--- src/rtl/cph_out_fifo.sv ---
`default_nettype none
// ============================================================================
// Module   : cph_out_fifo
// Purpose  : DEPTH-entry output FIFO for 34-bit ciphertext words with a
//            per-word end-of-message marker, valid/ready output handshake,
//            sticky overflow flag and a completed-message counter.
// Options  : define CPH_PARITY_EN to store per-entry even parity and expose
//            out_par / par_err.
// Revision : 1.0  initial release
// ============================================================================
module cph_out_fifo #(
  parameter int DATA_W = 34,
  parameter int DEPTH  = 8,
  parameter int MCNT_W = 16
) (
  input  logic                   clk_2,
  input  logic                   rst,
  input  logic                   in_valid,
  input  logic [DATA_W-1:0]      in_data,
  input  logic                   in_last,
  output logic                   in_ready,
  output logic                   out_valid,
  output logic [DATA_W-1:0]      out_data,
  output logic                   out_last,
  input  logic                   out_ready,
  output logic [$clog2(DEPTH):0] count,
  output logic                   overflow,
  input  logic                   clr_ovf,
  output logic [MCNT_W-1:0]      msg_count
`ifdef CPH_PARITY_EN
  ,
  output logic                   out_par,
  output logic                   par_err
`endif
);

  localparam int AW = $clog2(DEPTH);
  localparam int CW = AW + 1;
`ifdef CPH_PARITY_EN
  localparam int EW = DATA_W + 2;   // {parity, last, data}
`else
  localparam int EW = DATA_W + 1;   // {last, data}
`endif
  localparam logic [CW-1:0] C_FULL = CW'(DEPTH);

  // Storage is deliberately not reset; only pointers, count and flags are.
  logic [EW-1:0]     mem_q [DEPTH];
  logic [AW-1:0]     rd_ptr_q, rd_ptr_d;
  logic [AW-1:0]     wr_ptr_q, wr_ptr_d;
  logic [CW-1:0]     count_q, count_d;
  logic              overflow_q, overflow_d;
  logic [MCNT_W-1:0] msg_count_q, msg_count_d;
  logic [EW-1:0]     w_head;
  logic [EW-1:0]     w_entry;
  logic              w_push;
  logic              w_pop;
`ifdef CPH_PARITY_EN
  logic              par_err_q, par_err_d;
`endif

  // Handshake, head-entry decode and next-state for pointers, count and flags.
  always_comb begin
    in_ready  = (count_q != C_FULL);
    out_valid = (count_q != '0);
    w_push    = in_valid & in_ready;
    w_pop     = out_valid & out_ready;
    // Gate the head with out_valid so an empty FIFO shows zeros, not stale data.
    w_head    = out_valid ? mem_q[rd_ptr_q] : '0;
    out_data  = w_head[DATA_W-1:0];
    out_last  = w_head[DATA_W];
`ifdef CPH_PARITY_EN
    out_par   = w_head[DATA_W+1];
    w_entry   = {^in_data, in_last, in_data};
`else
    w_entry   = {in_last, in_data};
`endif

    wr_ptr_d = w_push ? wr_ptr_q + AW'(1) : wr_ptr_q;
    rd_ptr_d = w_pop  ? rd_ptr_q + AW'(1) : rd_ptr_q;

    count_d = count_q;
    case ({w_push, w_pop})
      2'b10:   count_d = count_q + CW'(1);
      2'b01:   count_d = count_q - CW'(1);
      default: count_d = count_q;
    endcase

    // A rejected offer sets the flag; setting takes priority over clearing.
    if (in_valid & ~in_ready) begin
      overflow_d = 1'b1;
    end else if (clr_ovf) begin
      overflow_d = 1'b0;
    end else begin
      overflow_d = overflow_q;
    end

    msg_count_d = (w_pop & out_last) ? msg_count_q + MCNT_W'(1) : msg_count_q;

`ifdef CPH_PARITY_EN
    if (w_pop & ((^out_data) != out_par)) begin
      par_err_d = 1'b1;
    end else if (clr_ovf) begin
      par_err_d = 1'b0;
    end else begin
      par_err_d = par_err_q;
    end
`endif
  end

  // Entry write on accepted push.
  always_ff @(posedge clk_2) begin
    if (w_push) begin
      mem_q[wr_ptr_q] <= w_entry;
    end
  end

  // Pointer, occupancy and flag registers; reset discards all stored entries.
  always_ff @(posedge clk_2 or posedge rst) begin
    if (rst) begin
      rd_ptr_q    <= '0;
      wr_ptr_q    <= '0;
      count_q     <= '0;
      overflow_q  <= 1'b0;
      msg_count_q <= '0;
    end else begin
      rd_ptr_q    <= rd_ptr_d;
      wr_ptr_q    <= wr_ptr_d;
      count_q     <= count_d;
      overflow_q  <= overflow_d;
      msg_count_q <= msg_count_d;
    end
  end

`ifdef CPH_PARITY_EN
  // Sticky parity-error flag.
  always_ff @(posedge clk_2 or posedge rst) begin
    if (rst) begin
      par_err_q <= 1'b0;
    end else begin
      par_err_q <= par_err_d;
    end
  end

  assign par_err = par_err_q;
`endif

  assign count     = count_q;
  assign overflow  = overflow_q;
  assign msg_count = msg_count_q;

endmodule
`default_nettype wire

--- config.mk ---
export PLATFORM = asap7
export DESIGN_NAME = cph_out_fifo
export DESIGN_NICKNAME = d
export VERILOG_FILES = /design/src/rtl/cph_out_fifo.sv
export SDC_FILE = /design/constraint.sdc
export NUM_CORES = 1
export LEC_CHECK = 0
export BUFFER_PORTS_ARGS = -buffer_cell BUFx2_ASAP7_75t_R
export CAP_MARGIN = 15
export CORE_MARGIN = 2
export CORE_UTILIZATION = 55
export CORNER = TC
export CTS_CLUSTER_DIAMETER = 10
export DETAILED_ROUTE_END_ITERATION = 8
export PLACE_DENSITY = 0.79
export SETUP_SLACK_MARGIN = 5.0
export SLEW_MARGIN = 20
export SYNTH_ARGS = -nofsm -noshare
export SYNTH_HDL_FRONTEND = slang
export SYNTH_SLANG_ARGS = --single-unit
--- constraint.sdc ---
# times in ps, capacitances in fF
create_clock -name clk_2 -period 310 [get_ports clk_2]
set_input_delay 0 -clock clk_2 [delete_from_list [all_inputs] [get_ports clk_2]]
set_output_delay 0 -clock clk_2 [all_outputs]
set_load 2 [all_outputs]
Word-level counts from Yosys, hierarchy flattened
Memory sizes are Yosys's and may differ from the RTL's. Cells that the tools add are included.

Bits in writable memories: 280. Output and inout bits: 58. Bits of input ports: 40. Memories: 1. Bits in registers: 27.

Memories: mem_q (words 8, width 35, rd ports 1, clocked after Yosys merged registers in 0, wr ports 1, RTL line 47) `logic [EW-1:0] mem_q [DEPTH];`.

Equality and inequality tests: 3. Add/subtract/negate cells: 5. Reduce and logical (&&, ||, !) cells: 3. Multiplexer cells: 6. Bitwise gates (word level): 5.

Operator list (number): $mux W35 (1); $add A16 B1 Y16 const B (1); $pmux W4 S2 (1); $add A3 B1 Y3 const B (2); $add A4 B1 Y4 const B (1); $and A1 B1 Y1 (4); $mux W1 (4); $ne A4 B4 Y1 const B (1); $reduce_bool A2 Y1 (2); $reduce_bool A4 Y1 (1); $sub A4 B1 Y4 const B (1); $eq A2 B1 Y1 const B (1); $eq A2 B2 Y1 const B (1); $not A1 Y1 (1).

Longest topological paths before layout
Gate-level depths: netlist of the first run.

Depth after elaboration: 4. Depth in mapped cells: 9. Depth with buffers taken out: 8.

Worst setup path after synthesis of the first run
Ideal clock, no wire load.

Path kind: register to register. Start point: register count_q[0] (netlist: count[0]). End point: register count_q[2] (netlist: count[2]). Stages on the path, launching flop included: 10. Path slack: -7.7 ps. Data required time: 301.4 ps. Period minus slack after synthesis: 317.7 ps. Path buffers: 1. Arrival: 309.1 ps. Path through: DFFASRHQNx1 AND3x2 NAND2x1 BUFx2 AND3x1 FAx1 INVx1 AND4x1 AO21x1 XNOR2x2.

Longest elaborated chain between the ends: 4. Elaborated cells on any way between the ends: 10. Those cells by class: 2 x add/sub; 3 x eq/ne; 1 x mux; 2 x bitwise; 2 x reduce/logical.

RTL lines: from (decl) (RTL line 50) `logic [CW-1:0] count_q, count_d;`; from (signal assigned) (RTL line 128) `count_q <= count_d;`; $ne A4 B4 Y1 / $reduce_bool A4 Y1 (equally long branches) (RTL line 63, 64); $and A1 B1 Y1, on equally long branches (RTL line 65, 66); $eq A2 B1 Y1 / $eq A2 B2 Y1 (equally long branches) (RTL line 82) `case ({w_push, w_pop})`; $pmux W4 S2 / $reduce_bool A2 Y1 (equally long branches).

Several ways; a longest one is shown, not always the timed one. A chain may end at the register's enable or synchronous reset.

Worst setup path after layout of the first run
Start point: register rd_ptr_q[1]. End point: output out_data[26].

Longest elaborated chain between the ends: 2.

RTL lines: from (decl) (RTL line 48) `logic [AW-1:0] rd_ptr_q, rd_ptr_d;`; from (signal assigned) (RTL line 126) `rd_ptr_q <= rd_ptr_d;`; $mem_v2 Z8 W35; $mux W35 (RTL line 68) `w_head = out_valid ? mem_q[rd_ptr_q] : '0;`; to (decl) (RTL line 23) `output logic [DATA_W-1:0] out_data,`.

Every way passes these cells.

==> impl_metrics.tcl, run 1 <==
set metrics [dict create \
    gr-usage-all-layers_pct 9.62 \
    dieWidth_um 23.4 \
    period_minus_slack_ps 396 \
    seq_area_frac_synth_pct 44.3 \
    synth_top_cell_area_share_pct 39.4 \
    critPathMaxFanout 50 \
    synth_common_cells "DFFHQNx1, AO21x1, NAND2x1" \
    yosysWarningCount 1 \
    start_util_pct 55.9 \
    period_share_pct 128 \
    cts_tree "built" \
    core_area_um2 371 \
    insertion_delay_ps 98 \
    power.leakage_nw 240 \
    finalSetupViolations 166 \
    dr_wl_m4_um 533 \
    cp.arrival_ps 396 \
    tightest_slew_ps 125 \
    power_density_mw_per_mm2 29400 \
    synthesis.area_um2 207 \
    grtUsagem3_pct 20.7 \
    area_delta_synth_final_pct 26.9 \
    crit_path_max_incr_delay_ps 71 \
    hold_viol 0 \
    wirelength_m2_um 1730 \
    diodes 0 \
    ant_nets 0 \
    port_buffers 97 \
    die-area_um2 548 \
    grt_pass1_wl_um 7090 \
    place_hpwl_um 2480 \
    post_dp_cell_area_um2 216 \
    rsz0062_at_grt "yes" \
    place_inst 1823 \
    slew_headroom_pct 60.9 \
    setup_ws_ps -85.8 \
    ys.flop_type "DFFHQNx1" \
    synth-seq-cells 307 \
    violations "setup timing" \
    m2_usage_pct 22.0 \
    busiest_layer "M2" \
    yosysMostFrequentCell "DFFHQNx1" \
    drt_first_iter_violations 279 \
    m3_length_um 2560 \
    synth.distinct_cells 30 \
    grt_max_degree 51 \
    peakVddDrop_mv 9.19 \
    crit_type "reg2out" \
    outcome "finished, violations left" \
    path_delay_family "buffers and inverters" \
    grt_overflow 0 \
    synthCells 1625 \
    place.gp.congestion 0.557 \
    cts_inserted_buffers 39 \
    crit_chain "BUFx3 > BUFx12f > OA211x2 > OR3x1 > AND3x1 > BUFx2" \
    regToRegSetupSlack_ps -30 \
    cts.sinks 307 \
    synth.avg_cell_area_um2 0.128 \
    drv_cap 0 \
    hold_path.class "in2reg" \
    final_util_pct 71.0 \
    clockRootBuffer "BUFx4" \
    wl_per_cell_um 2.30 \
    cp-end-kind "output port" \
    drv_slew 0 \
    critPathBufInv 3 \
    synth_area_leaders "DFFHQNx1, AO21x1, NAND2x1" \
    wl_um 4930 \
    cts.clk_slew.worst_paths_ps 16 \
    crit_path_top_delay_cell "OA211x2" \
    drc 0 \
    h-tree-depth 2 \
    gr-usage-m4_pct 2.03 \
    synth_async_sr_flop_share_pct 8.79 \
    via_count 15650 \
    first_global_vias 13952 \
    clock_skew_ps 6.49 \
    rows 71 \
    cp.required_ps 310 \
    clk_path_buf_depth 3 \
    first_pass_iters 4 \
    fp.dieH_um 23.4 \
    startpoint_type "flop" \
    instances_no_fill 2141 \
    drive_gt1_share_pct 41.3 \
    synth_area_leader_cell "DFFHQNx1" \
    design_area_um2 263 \
    fmax_ghz 2.53 \
    viasPerCell 7.31 \
    boundaryPins 98 \
    nets 2013 \
]
worst min-delay path, delay by kind of cell:
| family | cells | cell delay (ps) |
|---|---|---|
| AO/OA/AOI/OAI | 1 | 24 |
| buffers and inverters | 5 | 92 |
cells in the final DEF, fill, tap and decap left out, types with 4 or more instances in the layout:
master and instances:
DFFHQNx1 280, BUFx4 9, BUFx8 39, OAI21x1 5
BUFx6f 27, INVx3 4, OR4x1 7, DFFASRHQNx1 27
NAND2x1 139, BUFx4f 11, BUFx3 60, BUFx24 4
BUFx10 8, AO21x1 216, NOR2x2 28, OR3x1 73
AND3x4 8, INVx1 164, AND2x2 10, NOR2x1 184
OR2x6 4, XNOR2x1 5, AND3x1 36, BUFx2 259
XNOR2x2 15, BUFx12f 38, OA21x2 71, BUFx16f 9
OA211x2 136, NAND2x2 75, TIEHIx1 27
per-layer routing:
metal	vias to the layer above	part of all wire (%)
M7	-	0
M6	0	0
M5	2	2.3
M4	128	11
M3	1068	52
M2	8460	35
M1	5992	-
per-stage QoR:
step | total power (W) | hold WS (ps) | worst slack [ps] | TNS [ps]
floorplan | 0.00548 | -5.27 | 3.60 | 0
global route | 0.00798 | -0.685 | -87.3 | -4209
CTS | 0.00734 | 0.0606 | -54.6 | -2030
global placement | 0.00592 | 11.7 | -1.14 | -2.35
finish | 0.00774 | 3.17 | -85.8 | -3118
detailed placement | 0.00596 | 11.7 | -3.99 | -23.7
worst paths after layout:
kind | cells after the start | from | endpoint
hold / removal | 6 | in_data[22] | mem_q[2][22]
setup / recovery | 6 | rd_ptr_q[1] | out_data[26]
hold reg to reg | 1 | msg_count[15] | msg_count[15]
min in group asynchronous | 7 | rst | msg_count[10]
setup reg to reg | 10 | rd_ptr_q[0] | msg_count[4]
max in group asynchronous | 7 | rst | rd_ptr_q[2]
logic make-up (layout without fill, tap and decap cells):
family,Yosys count,count (layout),synth area share (%)
buf+inv,289,635,8.71
flops,307,307,44.3
compound gates,432,432,20.8
fa+ha+maj,1,1,0.0985
xor+xnor,21,21,1.66
simple gates,574,576,24.4
other cells,1,27,0.0211
repair_timing:
| item | 4_1_cts | 5_1_grt |
|---|---|---|
| pin swaps | 23 | 19 |
| setup buffers | 18 | 16 |
| resized for setup | 131 | 162 |
| endpoints found under the hold margin | 321 | 12 |
| endpoints found under the setup margin | 80 | 322 |
| gates cloned | 28 | 17 |
| hold buffers | 167 | 4 |
power breakdown:
| part | internal [W] | leakage (nW) | switching [W] | total (W) |
|---|---|---|---|---|
| Sequential | 0.00223 | 68.8 | 0.000526 | 0.00275 |
| Combinational | 0.00228 | 159 | 0.00171 | 0.00399 |
| Clock | 0.000566 | 12.6 | 0.000426 | 0.000992 |
sequential cells by signal (all words and copies together) (netlist names):
name,count
rd_ptr_q,3
wr_ptr_q,3
mem_q,280
overflow,1
count,4
msg_count,16
final cells by class:
type / count / area, um^2
repair buffers: 400 / 44.0
clock inverters: 3 / 0.219
clock buffers: 65 / 9.46
tie cells: 27 / 1.18
multi-input cells: 1030 / 105
inverters: 167 / 7.36
flip-flops and latches: 307 / 91.9
well taps: 142 / 4.14
fillers: 1645 / 108
Power figures use the tool's default switching activity.
==> inputs of run 2 (changes only) <==
--- a/config.mk
+++ b/config.mk
@@ -5,7 +5,7 @@
 export SDC_FILE = /design/constraint.sdc
 export NUM_CORES = 1
 export LEC_CHECK = 0
-export BUFFER_PORTS_ARGS = -buffer_cell BUFx2_ASAP7_75t_R
+export BUFFER_PORTS_ARGS = -buffer_cell BUFx4_ASAP7_75t_R
 export CAP_MARGIN = 15
 export CORE_MARGIN = 2
 export CORE_UTILIZATION = 55
==> run 2 against run 1 <==
Net effect:
- the run still ends with setup timing unresolved
- cell area fell by 5.1%
- largest power group unchanged
- critical path depth unchanged
- setup slack better by 29 ps
- sequential cell count is the same
- clock power shrank 2.7%
- via count fell by 5.1%
- fmax up 8.0%
- register-to-register slack gained 12 ps
- global-route usage is 0.26 points lower
- combinational power down 5%
==> impl_metrics.tcl, run 2 (synthesis gave the netlist of run 1 again) <==
set metrics [dict create \
    cts.clk_slew.worst_paths_ps 15 \
    hold_path.class "in2async" \
    clk_path_buf_depth 3 \
    cts_tree "built" \
    largest_register "mem_q" \
    cp.required_ps 310 \
    gr-usage-all-layers_pct 9.36 \
    area_delta_synth_final_pct 20.4 \
    port_buffers 97 \
    power.leakage_nw 214 \
    grt_pass1_wl_um 6900 \
    clockRootBuffer "BUFx4" \
    finalSetupViolations 41 \
    drv_cap 0 \
    r2r_start "rd_ptr_q[0]" \
    place.gp.congestion 0.544 \
    clock_skew_ps 6.37 \
    cts.sinks 307 \
    viasPerCell 7.15 \
    first_global_vias 13688 \
    place_hpwl_um 2430 \
    p_total_w 0.00747 \
    holdWs_ps 3.55 \
    first_pass_iters 5 \
    outcome "finished, violations left" \
    final_util_pct 67.4 \
    diodes 0 \
    dp_slack_ps 4.34 \
    boundaryPins 98 \
    rows 71 \
    setup_ws_ps -56.7 \
    cp.arrival_ps 367 \
    slew_headroom_pct 25.3 \
    fp.dieH_um 23.4 \
    largest_reg_flops 280 \
    crit_path_max_incr_delay_ps 70 \
    ant_nets 0 \
    grt_max_degree 70 \
    nets 1951 \
    drt_first_iter_violations 251 \
    start_util_pct 55.9 \
    startpoint "rd_ptr_q[1]" \
    drive_gt1_share_pct 34.8 \
    post_dp_cell_area_um2 218 \
    design_area_um2 250 \
    power_density_mw_per_mm2 29900 \
    layout_common_cells "DFFHQNx1, AO21x1, NOR2x1, NAND2x1, BUFx2" \
    rsz0062_at_grt "yes" \
    drv_slew 0 \
    cts_inserted_buffers 38 \
    insertion_delay_ps 98 \
    period_share_pct 118 \
    r2r_cells 9 \
    cp-end-kind "output port" \
    crit_chain "BUFx3 > BUFx12f > OA211x2 > OR3x1 > AND3x1 > BUFx4" \
    drc 0 \
    wl_per_cell_um 2.15 \
    critPathMaxFanout 43 \
    grt_overflow 0 \
    wl_um 4460 \
    crit_type "reg2out" \
    core_area_um2 371 \
    startpoint_type "flop" \
    tightest_slew_ps 239 \
    crit_path_top_delay_cell "DFFASRHQNx1" \
    fmax_ghz 2.73 \
    via_count 14853 \
    die-area_um2 548 \
    final_common_cell "DFFHQNx1" \
    dieWidth_um 23.4 \
    h-tree-depth 2 \
    hold_viol 0 \
    violations "setup timing" \
    period_minus_slack_ps 367 \
    peakVddDrop_mv 9.06 \
]
==> run 2: changes by cell type in the layout (fill, tap and decap cells not counted), sizes merged <==
cell  change
OR2       -2
BUF      -62
==> run 2: per-layer routing <==
| layer | part of all wire (%) | wire (um) | track usage [%] | up-vias |
|---|---|---|---|---|
| M5 | 2.1 | 95 | 1.74 | 2 |
| M7 | 0 | 0 | 0 | - |
| M1 | - | - | - | 5865 |
| M2 | 37 | 1660 | 21.4 | 8003 |
| M4 | 10 | 463 | 2.08 | 113 |
| M3 | 50 | 2240 | 20.0 | 870 |
| M6 | 0 | 0 | 0 | 0 |
==> run 2: final timing paths <==
check	end	slack (ps)
max	out_data[14]	-57
min	msg_count[15]	4
max reg2reg	msg_count[4]	-17
min reg2reg	msg_count[15]	58
max in group asynchronous	count[0]	262
min in group clk_2	overflow	10
==> run 2: area by class of cell <==
| cell class | count | area, um^2 |
|---|---|---|
| Fill cell | 1801 | 121 |
| Multi-Input combinational cell | 1028 | 99.1 |
| Sequential cell | 307 | 91.9 |
| Timing Repair Buffer | 341 | 36.7 |
| Clock buffer | 62 | 9.13 |
| Inverter | 167 | 7.35 |
| Tap cell | 142 | 4.14 |
| Tie cell | 27 | 1.18 |
| Clock inverter | 3 | 0.219 |
==> run 2: critical path: cells and delay by family (launching register included) <==
family / cells / cell delay [ps]
simple gates: 2 / 49
buf+inv: 3 / 81
compound gates: 1 / 53
flops: 1 / 70
==> run 2: power breakdown <==
part	switching [W]	internal (W)
sequential	0.000463	0.00223
clock	0.000420	0.000545
combinational	0.00163	0.00219
total	0.00251	0.00496
==> run 2: timing repair <==
item | in CTS | in global routing
resized for setup | 93 | 54
pin swaps | 29 | 33
endpoints found under the hold margin | 323 | 0
setup endpoints to repair | 37 | 136
cloned | 18 | 6
setup buffers | 4 | 9
hold buffers | 159 | 0
==> run 2: metrics by stage <==
step | setup TNS (ps) | std cells
finish | -1737 | 2077
global route | -2210 | 2077
CTS | -1667 | 2062
detailed placement | 0 | 1816
global placement | 0 | 1816
floorplan | 0 | 1651
==> inputs of run 3 (changes only) <==
--- a/config.mk
+++ b/config.mk
@@ -5,14 +5,14 @@
 export SDC_FILE = /design/constraint.sdc
 export NUM_CORES = 1
 export LEC_CHECK = 0
-export BUFFER_PORTS_ARGS = -buffer_cell BUFx4_ASAP7_75t_R
 export CAP_MARGIN = 15
 export CORE_MARGIN = 2
 export CORE_UTILIZATION = 55
 export CORNER = TC
-export CTS_CLUSTER_DIAMETER = 10
+export CTS_CLUSTER_DIAMETER = 25
 export DETAILED_ROUTE_END_ITERATION = 8
-export PLACE_DENSITY = 0.79
+export DONT_BUFFER_PORTS = 1
+export PLACE_DENSITY = 0.77
 export SETUP_SLACK_MARGIN = 5.0
 export SLEW_MARGIN = 20
 export SYNTH_ARGS = -nofsm -noshare
==> run 3 against run 2 <==
Net effect:
- the run still ends with setup timing unresolved
- setup slack gained 20 ps
- routed wire length grew 2.4%
- cell area decreased by 2.8%
- utilization fell by 1.9 points
- register-to-register slack about the same
- sequential cell count did not move
- combinational power fell by 8.4%
- die area unchanged
- count of clock-buffer cells in the layout stayed put
- sequential power hardly changed
- critical path type unchanged
==> impl_metrics.tcl, run 3 (synthesis gave the netlist of run 1 again) <==
set metrics [dict create \
    place_hpwl_um 2380 \
    startpoint_type "flop" \
    boundaryPins 98 \
    layout_common_cells "DFFHQNx1, AO21x1, BUFx2, NAND2x1, NOR2x1" \
    dp_slack_ps 1.62 \
    drc 0 \
    finalSetupViolations 50 \
    insertion_delay_ps 95 \
    area_delta_synth_final_pct 17.1 \
    power_density_mw_per_mm2 29400 \
    period_share_pct 112 \
    place_inst 1719 \
    drv_cap 0 \
    fmax_ghz 2.88 \
    violations "setup timing" \
    drv_slew 0 \
    cp-end-kind "output port" \
    diodes 0 \
    port_buffers 0 \
    setup_ws_ps -36.9 \
    clock_skew_ps 6.35 \
    cp.required_ps 310 \
    fin_tns_setup_ps -1094 \
    gr-usage-all-layers_pct 9.43 \
    dieWidth_um 23.4 \
    clockRootBuffer "BUFx4" \
    cts_tree "built" \
    drt_first_iter_violations 389 \
    ant_nets 0 \
    place.gp.congestion 0.545 \
    wl_um 4570 \
    viasPerCell 7.35 \
    cts_inserted_buffers 38 \
    via_count 14904 \
    core_area_um2 371 \
    first_pass_iters 4 \
    power.leakage_nw 203 \
    grt_overflow 0 \
    largest_register "mem_q" \
    die-area_um2 548 \
    hold_path.class "in2reg" \
    instances_no_fill 2027 \
    final_common_cell "DFFHQNx1" \
    hold_viol 0 \
    h-tree-depth 2 \
    rsz0062_at_grt "yes" \
    tightest_slew_ps 120 \
    drive_gt1_share_pct 35.0 \
    slew_headroom_pct 62.5 \
    crit_type "reg2out" \
    fillers 1818 \
    cts.clk_slew.worst_paths_ps 16 \
    wl_per_cell_um 2.25 \
    cts.sinks 307 \
    start_util_pct 55.9 \
    grt_pass1_wl_um 6930 \
    critPathMaxFanout 15 \
    largest_reg_flops 280 \
    nets 1903 \
    outcome "finished, violations left" \
    fp.dieH_um 23.4 \
    cp.arrival_ps 347 \
    grt_max_degree 70 \
    first_global_vias 13349 \
    p_total_w 0.00714 \
    peakVddDrop_mv 7.98 \
    period_minus_slack_ps 347 \
    final_util_pct 65.5 \
    clk_path_buf_depth 3 \
    rows 71 \
]
==> run 3: area by class of cell <==
cell class	count	area, um^2	share of cell area, %
tie cells	27	1.18	0.486
well taps	142	4.14	1.71
inverters	167	7.38	3.04
clock buffers	62	9.04	3.72
multi-input cells	1029	100	41.3
repair buffers	292	28.9	11.9
flip-flops and latches	307	91.9	37.8
clock inverters	1	0.102	0.0420
==> run 3: metrics by stage <==
stage	hold WS, ps	instance area, um^2
after floorplan	-5.27	210
after global placement	-5.00	208
after detailed placement	-4.86	208
after CTS	0.653	238
after global routing	0.00688	243
final	4.40	243
==> run 3: critical path: stages, from the launching register on <==
cell and delay, ps:
DFFASRHQNx1 59, BUFx6f 24, BUFx4f 28, BUFx16f 27, NAND2x1 12, OA211x2 36
OR3x1 31, AND3x2 24
==> run 3: per-layer routing <==
layer	routed length [um]	vias up	global-route usage, %
M7	0	-	0
M6	0	0	0
M5	128	0	1.99
M4	532	114	2.44
M3	2190	929	18.8
M2	1710	8094	22.7
M1	-	5767	-
==> run 3: path summary, 6_finish.rpt <==
check	start	end	slack, ps	depth (start not counted)
worst max-delay path	rd_ptr_q[0]	out_data[23]	-37	7
min in group asynchronous	rst	msg_count[14]	11	7
worst min-delay path	in_data[6]	mem_q[0][6]	4	6
max in group asynchronous	rst	msg_count[4]	264	7
worst max register to register	rd_ptr_q[0]	msg_count[7]	-18	10
worst min register to register	msg_count[15]	msg_count[15]	60	1
==> run 3: repair_timing <==
action,in CTS,in global routing
setup buffers,16,6
gates cloned,15,7
gates resized for setup,92,67
endpoints found under the setup margin,86,220
hold buffers,201,0
pin swaps,9,20
hold endpoints to repair,334,0
==> run 3: power by group <==
group	switching (W)	internal (W)	leakage, nW	total [W]
registers	0.000465	0.00223	68.8	0.00269
clock network	0.000412	0.000537	11.9	0.000949
logic	0.00157	0.00193	122	0.00349
